## src/rtl/pixel_pkg.sv

```systemverilog
// Shared pixel bundle definitions for the threshold -> framebuffer path.
// Used by adaptive_threshold, pixel_write_fifo and the VGA write port.
package pixel_pkg;

    localparam int X_W   = 8;
    localparam int Y_W   = 8;
    localparam int C_W   = 3;
    localparam int PIX_W = X_W + Y_W + 3 * C_W;

    typedef struct packed {
        logic [X_W-1:0] x;
        logic [Y_W-1:0] y;
        logic [C_W-1:0] r;
        logic [C_W-1:0] g;
        logic [C_W-1:0] b;
    } pixel_t;

endpackage

```

## src/rtl/pixel_fifo_mem.sv

```systemverilog
// DEPTH x PIX_W register array: synchronous write, asynchronous read.
// Storage is never reset; validity is tracked by the owning FIFO.
module pixel_fifo_mem
    import pixel_pkg::*;
#(
    parameter  int DEPTH = 16,
    localparam int AW    = $clog2(DEPTH)
) (
    input  logic             clock,
    input  logic             we,
    input  logic [AW-1:0]    waddr,
    input  logic [PIX_W-1:0] wdata,
    input  logic [AW-1:0]    raddr,
    output logic [PIX_W-1:0] rdata
);

    logic [PIX_W-1:0] mem [DEPTH];

    always_ff @(posedge clock) begin
        if (we) begin
            mem[waddr] <= wdata;
        end
    end

    assign rdata = mem[raddr];

endmodule

```

## src/rtl/pixel_write_fifo.sv

```systemverilog
// Show-ahead elastic buffer feeding the framebuffer writer.
// Optional debug stats when PIXEL_WRITE_FIFO_STATS_EN is defined.
module pixel_write_fifo
    import pixel_pkg::*;
#(
    parameter  int DEPTH = 16,
    localparam int AW    = $clog2(DEPTH)
) (
    input  logic             clock,
    input  logic             reset,
    input  logic             in_valid,
    input  logic [X_W-1:0]   in_x,
    input  logic [Y_W-1:0]   in_y,
    input  logic [C_W-1:0]   in_r,
    input  logic [C_W-1:0]   in_g,
    input  logic [C_W-1:0]   in_b,
    output logic             in_ready,
    output logic             out_valid,
    output logic [X_W-1:0]   out_x,
    output logic [Y_W-1:0]   out_y,
    output logic [C_W-1:0]   out_r,
    output logic [C_W-1:0]   out_g,
    output logic [C_W-1:0]   out_b,
    input  logic             out_ready,
`ifdef PIXEL_WRITE_FIFO_STATS_EN
    output logic [AW:0]      max_level,
    output logic [15:0]      drop_count,
`endif
    output logic [AW:0]      level,
    output logic             overflow
);

    localparam logic [AW:0] FULL = (AW+1)'(DEPTH);
    localparam logic [AW:0] ONE  = (AW+1)'(1);

    logic [AW-1:0] wr_ptr;
    logic [AW-1:0] rd_ptr;
    logic          push;
    logic          pop;
    logic          drop;
    pixel_t        wdata;
    pixel_t        rdata;
    pixel_t        head;

    assign in_ready  = (level != FULL);
    assign out_valid = (level != '0);
    assign push      = in_valid && in_ready;
    assign pop       = out_valid && out_ready;
    assign drop      = in_valid && !in_ready;

    assign wdata = '{x: in_x, y: in_y, r: in_r, g: in_g, b: in_b};

    pixel_fifo_mem #(.DEPTH(DEPTH)) u_mem (
        .clock (clock),
        .we    (push),
        .waddr (wr_ptr),
        .wdata (wdata),
        .raddr (rd_ptr),
        .rdata (rdata)
    );

    // Stale storage must never leak out while empty.
    assign head  = out_valid ? rdata : '0;
    assign out_x = head.x;
    assign out_y = head.y;
    assign out_r = head.r;
    assign out_g = head.g;
    assign out_b = head.b;

    always_ff @(posedge clock) begin
        if (reset) begin
            wr_ptr   <= '0;
            rd_ptr   <= '0;
            level    <= '0;
            overflow <= 1'b0;
        end else begin
            if (push) begin
                wr_ptr <= wr_ptr + 1'b1;
            end
            if (pop) begin
                rd_ptr <= rd_ptr + 1'b1;
            end
            if (push && !pop) begin
                level <= level + ONE;
            end else if (pop && !push) begin
                level <= level - ONE;
            end
            if (drop) begin
                overflow <= 1'b1;
            end
        end
    end

`ifdef PIXEL_WRITE_FIFO_STATS_EN
    always_ff @(posedge clock) begin
        if (reset) begin
            max_level  <= '0;
            drop_count <= '0;
        end else begin
            if (level > max_level) begin
                max_level <= level;
            end
            if (drop && drop_count != 16'hFFFF) begin
                drop_count <= drop_count + 16'd1;
            end
        end
    end
`endif

endmodule

```

## config.mk

```make
export PLATFORM = ihp-sg13g2
export DESIGN_NAME = pixel_write_fifo
export DESIGN_NICKNAME = d
export VERILOG_FILES = /design/src/rtl/pixel_pkg.sv /design/src/rtl/pixel_fifo_mem.sv /design/src/rtl/pixel_write_fifo.sv
export SDC_FILE = /design/constraint.sdc
export NUM_CORES = 1
export LEC_CHECK = 0
export BUFFER_PORTS_ARGS = -buffer_cell sg13g2_buf_4
export CORE_MARGIN = 20
export CORE_UTILIZATION = 40
export DETAILED_ROUTE_END_ITERATION = 6
export PLACE_DENSITY = 0.63
export SKIP_CTS_REPAIR_TIMING = 1
export SLEW_MARGIN = 20
export SYNTH_ARGS = -nofsm -noshare
export SYNTH_HDL_FRONTEND = slang
export SYNTH_SLANG_ARGS = --single-unit
```

## constraint.sdc

```tcl
create_clock -name clock -period 1.75 [get_ports clock]
set_input_delay 0.2625 -clock clock [delete_from_list [all_inputs] [get_ports clock]]
set_output_delay 0.2625 -clock clock [all_outputs]
set_load 0.05 [all_outputs]
```

==> out/metrics.csv, run 1 <==
metric;value;unit
tap_cells;0;
rows;79;
start_util;40.5;%
p_leak;3220;nW
crit_path_frequent_cell;buf_16;
grt_pass1_vias;12601;
multi_input_area;0.0135;mm^2
whs_path_depth;2;
layout-area-overhead-vs-synth;20.1;%
setup_violations;2;
die_h;342;um
ant_nets;0;
worst_r2r_path_depth;7;
synthesis.area;0.0364;mm^2
place_ws;56.7;ps
power_density;590;mW/mm^2
grt_usage;7.02;%
synth.top_cell.area_share;56.2;%
cts_max_level;3;
portBuffers;61;
finalMaxSlewViolations;0;
drive_gt1_share;14.0;%
vdd_drop_max;0.00603;V
yosys.area_share.simple;2.32;%
clockBufferDepth;3;
end_kind;primary output;
diodes;0;
crit_required;1490;ps
ys_seq_area_share;56.2;%
grt_remaining_overflow;0;
routed_wl;62900;um
cp_max_fo;8;
clock-sinks;418;
synth_comb_area_leader;multiplexers;
crit_type;flip-flop to primary output;
grt_pass1_wl;95400;um
cts-root-buf;buf_16;
vias_per_cell;5.84;
cts_buffers;62;
clk_latency;290;ps
yosys_warnings;1;
slowest_delay;250;ps
ys_top_cells_by_area;dfrbpq_1, mux2_1, mux4_1;
final_common_cell;mux2_1;
clkSlewWorstSetupHoldPaths;30;ps
layout_common_cells;mux2_1, tiehi, dfrbpq_1;
cap_violations;0;
worstPathArrival;1490;ps
syn_area_per_cell;28.1;um^2
slowest_stage;mux4_1;
place_congestion;0.467;
drt-initial-drc-count;380;
fill_cells;4831;
wl_per_cell;32.8;um
cts_tree;built;
hp-class;primary input to flip-flop;
drc_errors;0;
timing.fmax;569;MHz
final_hold_viol_count;0;
final.setup_skew;8.31;ps
fanout_violations;0;
core_area;0.0900;mm^2
synth_cell_types;31;
grt_max_degree;9;
synth_xor_area_share;0.199;%
register_area;0.0205;mm^2
post-route-period-util;100;%
antenna_found_initial;0;
failed_checks;negative setup slack;
fin_crit;1760;ps
die_w;342;um
die-area;0.117;mm^2
hpwl;45900;um
nets;1947;
syn_inst;1297;
rsz0062_at_grt;yes;
worst_slack;-6.23;ps
synth_compound_area_share;2.42;%
synthMuxAreaShare;31.8;%
outcome;complete, but fails checks;
firstDrtPassIters;4;
pin_count;62;
critPathLaunchType;flip-flop;
worstMarginPinSlew;300;ps
synth_top_area_cell;dfrbpq_1;
whs;136;ps
vias;11217;
relSlewSlack;88.0;%
path_cells;buf_16 -> buf_16 -> buf_1 -> mux4_1 -> mux2_1 -> o21ai_1 -> a21oi_2 -> buf_8;
ys_ff_latch;418;
area by class of cell:
type	count	area share (%)
tie cells	418	6.93
clock buffers	66	6.84
flip-flops and latches	418	46.8
inverters	7	0.0871
multi-input cells	714	30.8
repair buffers	297	8.53
path summary, 6_finish.rpt:
| kind | slack, ps | start | end |
|---|---|---|---|
| min | 140 | reset | overflow$_SDFFE_PP0P_ |
| max reg2reg | 130 | level[3]$_SDFFE_PP0P_ | u_mem.mem[5][22]$_DFFE_PP_ |
| max | -6 | flip-flop | out_g[1] |
| min reg2reg | 280 | overflow$_SDFFE_PP0P_ | overflow$_SDFFE_PP0P_ |
synthesized netlist by cell type, drive strengths merged:
cell type and number:
mux2 428, dfrbpq 418, buf 157, mux4 100, o21ai 57, a21oi 36, nand2b 29, nor2 14
or3 10, inv 7, nor4 6, nand2 5, nand4 5, xnor2 5, nand3 4, nor2b 4
a22oi 2, and2 2, nor3 2, or4 2, a21o 1, and3 1, nand3b 1, tiehi 1
power by group:
part           internal [mW]  total (mW)  switching (mW)
Sequential              14.1        14.4           0.311
Clock                   5.48        8.31            2.83
Combinational           1.75        3.07            1.31
metrics by stage:
stage	cells	cell area [um^2]	power, mW	util [%]	TNS (ps)
CTS	1891	42800	25.6	47.5	-4050
floorplan	1714	39500	16.6	-	0
global route	1920	43800	26.5	48.6	-1820
detailed placement	1825	39800	17.3	44.2	0
global placement	1825	39800	17.3	44.2	0
finish	1920	43800	25.8	48.6	-8.40
sequential cells by signal (all words and copies together) (netlist names), named ones only:
register / cells
level: 5
overflow: 1
rd_ptr: 4
u_mem.mem: 400
wr_ptr: 4
metal layers:
metal	share of wire [%]	GRT usage (%)	up-vias	routed length, um
Metal1	-	-	5999	-
Metal2	54	17.0	5141	34100
Metal3	45	11.6	77	28100
Metal4	1.1	0.0290	0	703
Metal5	0	0	-	0
worst max-delay path: cells and delay by family (launching register included):
| family | cells | cell delay [ps] |
|---|---|---|
| compound gates | 2 | 200 |
| buf+inv | 4 | 390 |
| flops | 1 | 230 |
| mux | 2 | 380 |
kinds of logic after synthesis:
family,after synthesis
multiplexers,528
flip-flops,418
buffers and inverters,164
AO/OA/AOI/OAI,96
AND/OR/NAND/NOR,85
XOR/XNOR,5
other,1
Note: power is estimated with default switching activity, not from simulation.
==> run 2, diff against run 1 <==
SETUP_SLACK_MARGIN = 0.3   (was default)
==> run 2 against run 1 <==
  * The flow now finishes without violations
  * Design area grew 4.9%
  * Combinational power rose by 6%
  * Register-to-register slack gained 110 ps
  * Die area unchanged
  * Worst hold slack worse by 3.8 ps
  * Wire length increased by 2.4%
  * Via count increased by 1.1%
==> out/metrics.csv, run 2 (synthesis gave the netlist of run 1 again) <==
metric;value;unit
outcome;finished, final reports clean;
fin_crit;1700;ps
cts_max_level;3;
ant_nets;0;
vias;11344;
hold_path_startpoint;reset;
p_leak;3160;nW
clockBufferDepth;3;
clk_latency;290;ps
worst_slack;52.6;ps
grt_usage;7.08;%
antenna_found_initial;0;
die_h;342;um
layout_common_cells;mux2_1, tiehi, dfrbpq_1;
wl_per_cell;32.9;um
cts_tree;built;
grt_pass1_wl;94900;um
whs;132;ps
portBuffers;61;
grt_pass1_vias;12401;
r2r_end;u_mem.mem[12][18]$_DFFE_PP_;
cts_buffers;62;
critPathLaunchType;flip-flop;
vdd_drop_max;0.00746;V
cts-root-buf;buf_16;
register_area;0.0205;mm^2
rows;79;
setup_violations;0;
firstDrtPassIters;4;
core_area;0.0900;mm^2
clock-sinks;418;
worst_r2r_path_depth;8;
final.setup_skew;9.78;ps
multi_input_area;0.0136;mm^2
place_ws;-375;ps
die-area;0.117;mm^2
hpwl;46700;um
final_area;0.0459;mm^2
vias_per_cell;5.79;
die_w;342;um
relSlewSlack;91.2;%
routed_wl;64400;um
timing.fmax;589;MHz
worstPathArrival;1430;ps
clkSlewWorstSetupHoldPaths;20;ps
power_density;567;mW/mm^2
fill_cells;4588;
fanout_violations;0;
top_regs;u_mem.mem x400, level x5;
hp-class;primary input to flip-flop;
cp_max_fo;8;
regToRegStartpoint;level[0]$_SDFFE_PP0P_;
final_hold_viol_count;0;
crit_required;1490;ps
end_kind;primary output;
post-route-period-util;97.0;%
largest_reg_flops;400;
grt_max_degree;9;
tap_cells;0;
rrSetupSlack;240;ps
cap_violations;0;
regMostFlops;u_mem.mem;
whs_endpoint;level[0]$_SDFFE_PP0P_;
diodes;0;
crit_type;flip-flop to primary output;
setup_tns;0;ps
final_common_cell;mux2_1;
drt-initial-drc-count;459;
whs_path_depth;2;
place_congestion;0.475;
pin_count;62;
dpl-instance-area;0.0400;mm^2
nets;1987;
drive_gt1_share;17.1;%
finalMaxSlewViolations;0;
drc_errors;0;
layout-area-overhead-vs-synth;26.0;%
start_util;40.5;%
rsz0062_at_grt;yes;
worstMarginPinSlew;222;ps
grt_remaining_overflow;0;
==> run 2: cell types whose count changed in the layout (fill, tap and decap cells not counted), moves of 3 or more <==
cell and change:
mux2_1 -3, buf_16 +27, buf_1 -6, a21oi_1 -6, dfrbpq_2 +5, a21oi_2 +6
nor4_2 +3, buf_8 +48, mux2_2 +3, nor4_1 -3, buf_2 -31, dfrbpq_1 -5
==> run 2: through the flow <==
| stage | power (mW) | cells | util (%) |
|---|---|---|---|
| finish | 26.0 | 1960 | 51.0 |
| floorplan | 16.6 | 1714 | - |
| detailed placement | 17.4 | 1830 | 44.4 |
| global placement | 17.4 | 1830 | 44.4 |
| global route | 26.7 | 1960 | 51.0 |
| CTS | 25.7 | 1896 | 47.8 |
==> run 2: cell type report <==
class | instances | area share, %
sequential | 418 | 44.6
timing repair buffer | 337 | 12.6
multi-input combinational | 714 | 29.6
tie | 418 | 6.61
inverter | 7 | 0.0869
clock buffer | 66 | 6.52
==> run 2: how the worst max path moves through the flow <==
stage / slack, ps / cells after the start / startpoint / endpoint
6_report: 50 / 7 / flip-flop / out_r[2]
5_1_grt: -90 / 7 / flip-flop / out_r[2]
4_1_cts: -410 / 5 / level[3]$_SDFFE_PP0P_ / u_mem.mem[8][22]$_DFFE_PP_
3_5_place_dp: -370 / 5 / in_valid / u_mem.mem[8][22]$_DFFE_PP_
3_3_place_gp: -330 / 5 / in_valid / u_mem.mem[8][14]$_DFFE_PP_
2_1_floorplan: 300 / 10 / level[3]$_SDFFE_PP0P_ / u_mem.mem[3][10]$_DFFE_PP_
==> run 2: power by group <==
group / total, mW / internal [mW] / switching, mW
logic: 3.26 / 1.87 / 1.38
registers: 14.4 / 14.1 / 0.312
clock network: 8.32 / 5.48 / 2.84
==> run 2: worst max-delay path, cell delays in order (launching register included) <==
cell and delay [ps]:
dfrbpq_2 220, buf_16 100, buf_16 80, mux4_1 240
mux2_2 170, o21ai_1 150, a21oi_2 70, buf_8 110
==> run 2: per-layer routing <==
metal / track usage [%] / up-vias / routed length, um
Metal5: 0 / - / 0
Metal4: 0 / 0 / 441
Metal3: 11.8 / 80 / 28500
Metal2: 17.0 / 5162 / 35500
Metal1: - / 6102 / -
==> run 3, diff against run 2 <==
BUFFER_PORTS_ARGS = -buffer_cell sg13g2_buf_2   (was -buffer_cell sg13g2_buf_4)
SETUP_SLACK_MARGIN = default   (was 0.3)
==> run 3 against run 2 <==
  * The flow now finishes with violations (negative setup slack)
  * Wire length fell by 1.8%
  * Worst hold slack better by 12 ps
  * Clock power hardly changed
  * Via count is essentially flat
  * Combinational power fell by 2%
  * Sequential power hardly changed
  * Maximum frequency shrank 4.2%
  * Global-route usage decreased by 0.088 points
  * Count of clock-buffer cells in the layout is the same
  * Critical path type unchanged
  * Largest power group unchanged
  * Highest routed layer unchanged
==> out/metrics.csv, run 3 (synthesis gave the netlist of run 1 again) <==
metric;value;unit
regMostFlops;u_mem.mem;
tap_cells;0;
timing.fmax;564;MHz
finalMaxSlewViolations;0;
wl_metal2;34100;um
place_congestion;0.471;
place_ws;-122;ps
cts_buffers;62;
rsz0062_at_grt;yes;
clockBufferDepth;3;
die-area;0.117;mm^2
hpwl;45700;um
vdd_drop_max;0.00747;V
setup_tns;-23.3;ps
pin_count;62;
cts_max_level;3;
layout_common_cells;mux2_1, tiehi, dfrbpq_1;
final_area;0.0442;mm^2
outcome;complete, but fails checks;
critPathLaunchType;flip-flop;
cp_max_fo;8;
rows;79;
start_util;40.5;%
clkSlewWorstSetupHoldPaths;30;ps
top_regs;u_mem.mem x400, level x5;
wl_metal3;28300;um
end_kind;primary output;
clock-sinks;418;
antenna_found_initial;0;
post-route-period-util;101;%
whs;144;ps
p_leak;3220;nW
grt_max_degree;9;
diodes;0;
cap_violations;0;
drc_errors;0;
grt_pass1_vias;12575;
final.setup_skew;6.62;ps
fin_crit;1770;ps
vias;11338;
clk_latency;290;ps
portBuffers;61;
core_area;0.0900;mm^2
hp-class;primary input to flip-flop;
fill_cells;4716;
relSlewSlack;82.2;%
setup_violations;2;
die_w;342;um
worstMarginPinSlew;445;ps
p_total;25.9;mW
drive_gt1_share;15.0;%
grt_remaining_overflow;0;
worstPathArrival;1510;ps
wl_per_cell;32.8;um
ant_nets;0;
grt_usage;6.99;%
power_density;587;mW/mm^2
regToRegStartpoint;level[3]$_SDFFE_PP0P_;
routed_wl;63300;um
cts_tree;built;
fanout_violations;0;
layout-area-overhead-vs-synth;21.3;%
final_hold_viol_count;0;
dpl-instance-area;0.0395;mm^2
grt_pass1_wl;94900;um
vias_per_cell;5.87;
cts-root-buf;buf_16;
die_h;342;um
largest_reg_flops;400;
final_common_cell;mux2_1;
crit_required;1490;ps
metal4_length;887;um
hold_path_startpoint;reset;
crit_type;flip-flop to primary output;
nets;1957;
worst_slack;-22.6;ps
firstDrtPassIters;4;
drt-initial-drc-count;490;
failed_checks;negative setup slack;
## run 3: final timing paths
check	end	slack, ps	cells after the start
min	overflow$_SDFFE_PP0P_	140	2
max	out_y[0]	-20	9
max reg2reg	u_mem.mem[3][1]$_DFFE_PP_	70	8
min reg2reg	overflow$_SDFFE_PP0P_	280	2
## run 3: final cells by class
type	count	area, um^2	share of cell area (%)
clock buffers	66	2990	6.77
inverters	7	38.1	0.0862
repair buffers	307	4120	9.32
flip-flops and latches	418	20500	46.4
multi-input cells	714	13500	30.6
tie cells	418	3030	6.86
## run 3: critical path, stage by stage (launching register included)
cell and delay, ps:
dfrbpq_2 220, buf_8 110, buf_8 80, buf_16 80, buf_16 80, mux4_1 230
mux2_1 130, o21ai_1 120, a21oi_2 70, buf_8 110
## run 3: layer usage
metal	track usage (%)	share of wire, %
Metal5	0	0
Metal4	0.0290	1.4
Metal3	11.5	45
Metal2	16.9	54
## run 3: through the flow
step / util, % / std cells
6_report: 49.1 / 1930
5_1_grt: 49.1 / 1930
4_1_cts: 47.2 / 1889
3_5_place_dp: 43.9 / 1823
3_3_place_gp: 43.9 / 1823
2_1_floorplan: - / 1714
## run 3: power by group
| group | switching, mW | internal (mW) |
|---|---|---|
| Sequential | 0.303 | 14.1 |
| Clock | 2.84 | 5.48 |
| Combinational | 1.35 | 1.84 |
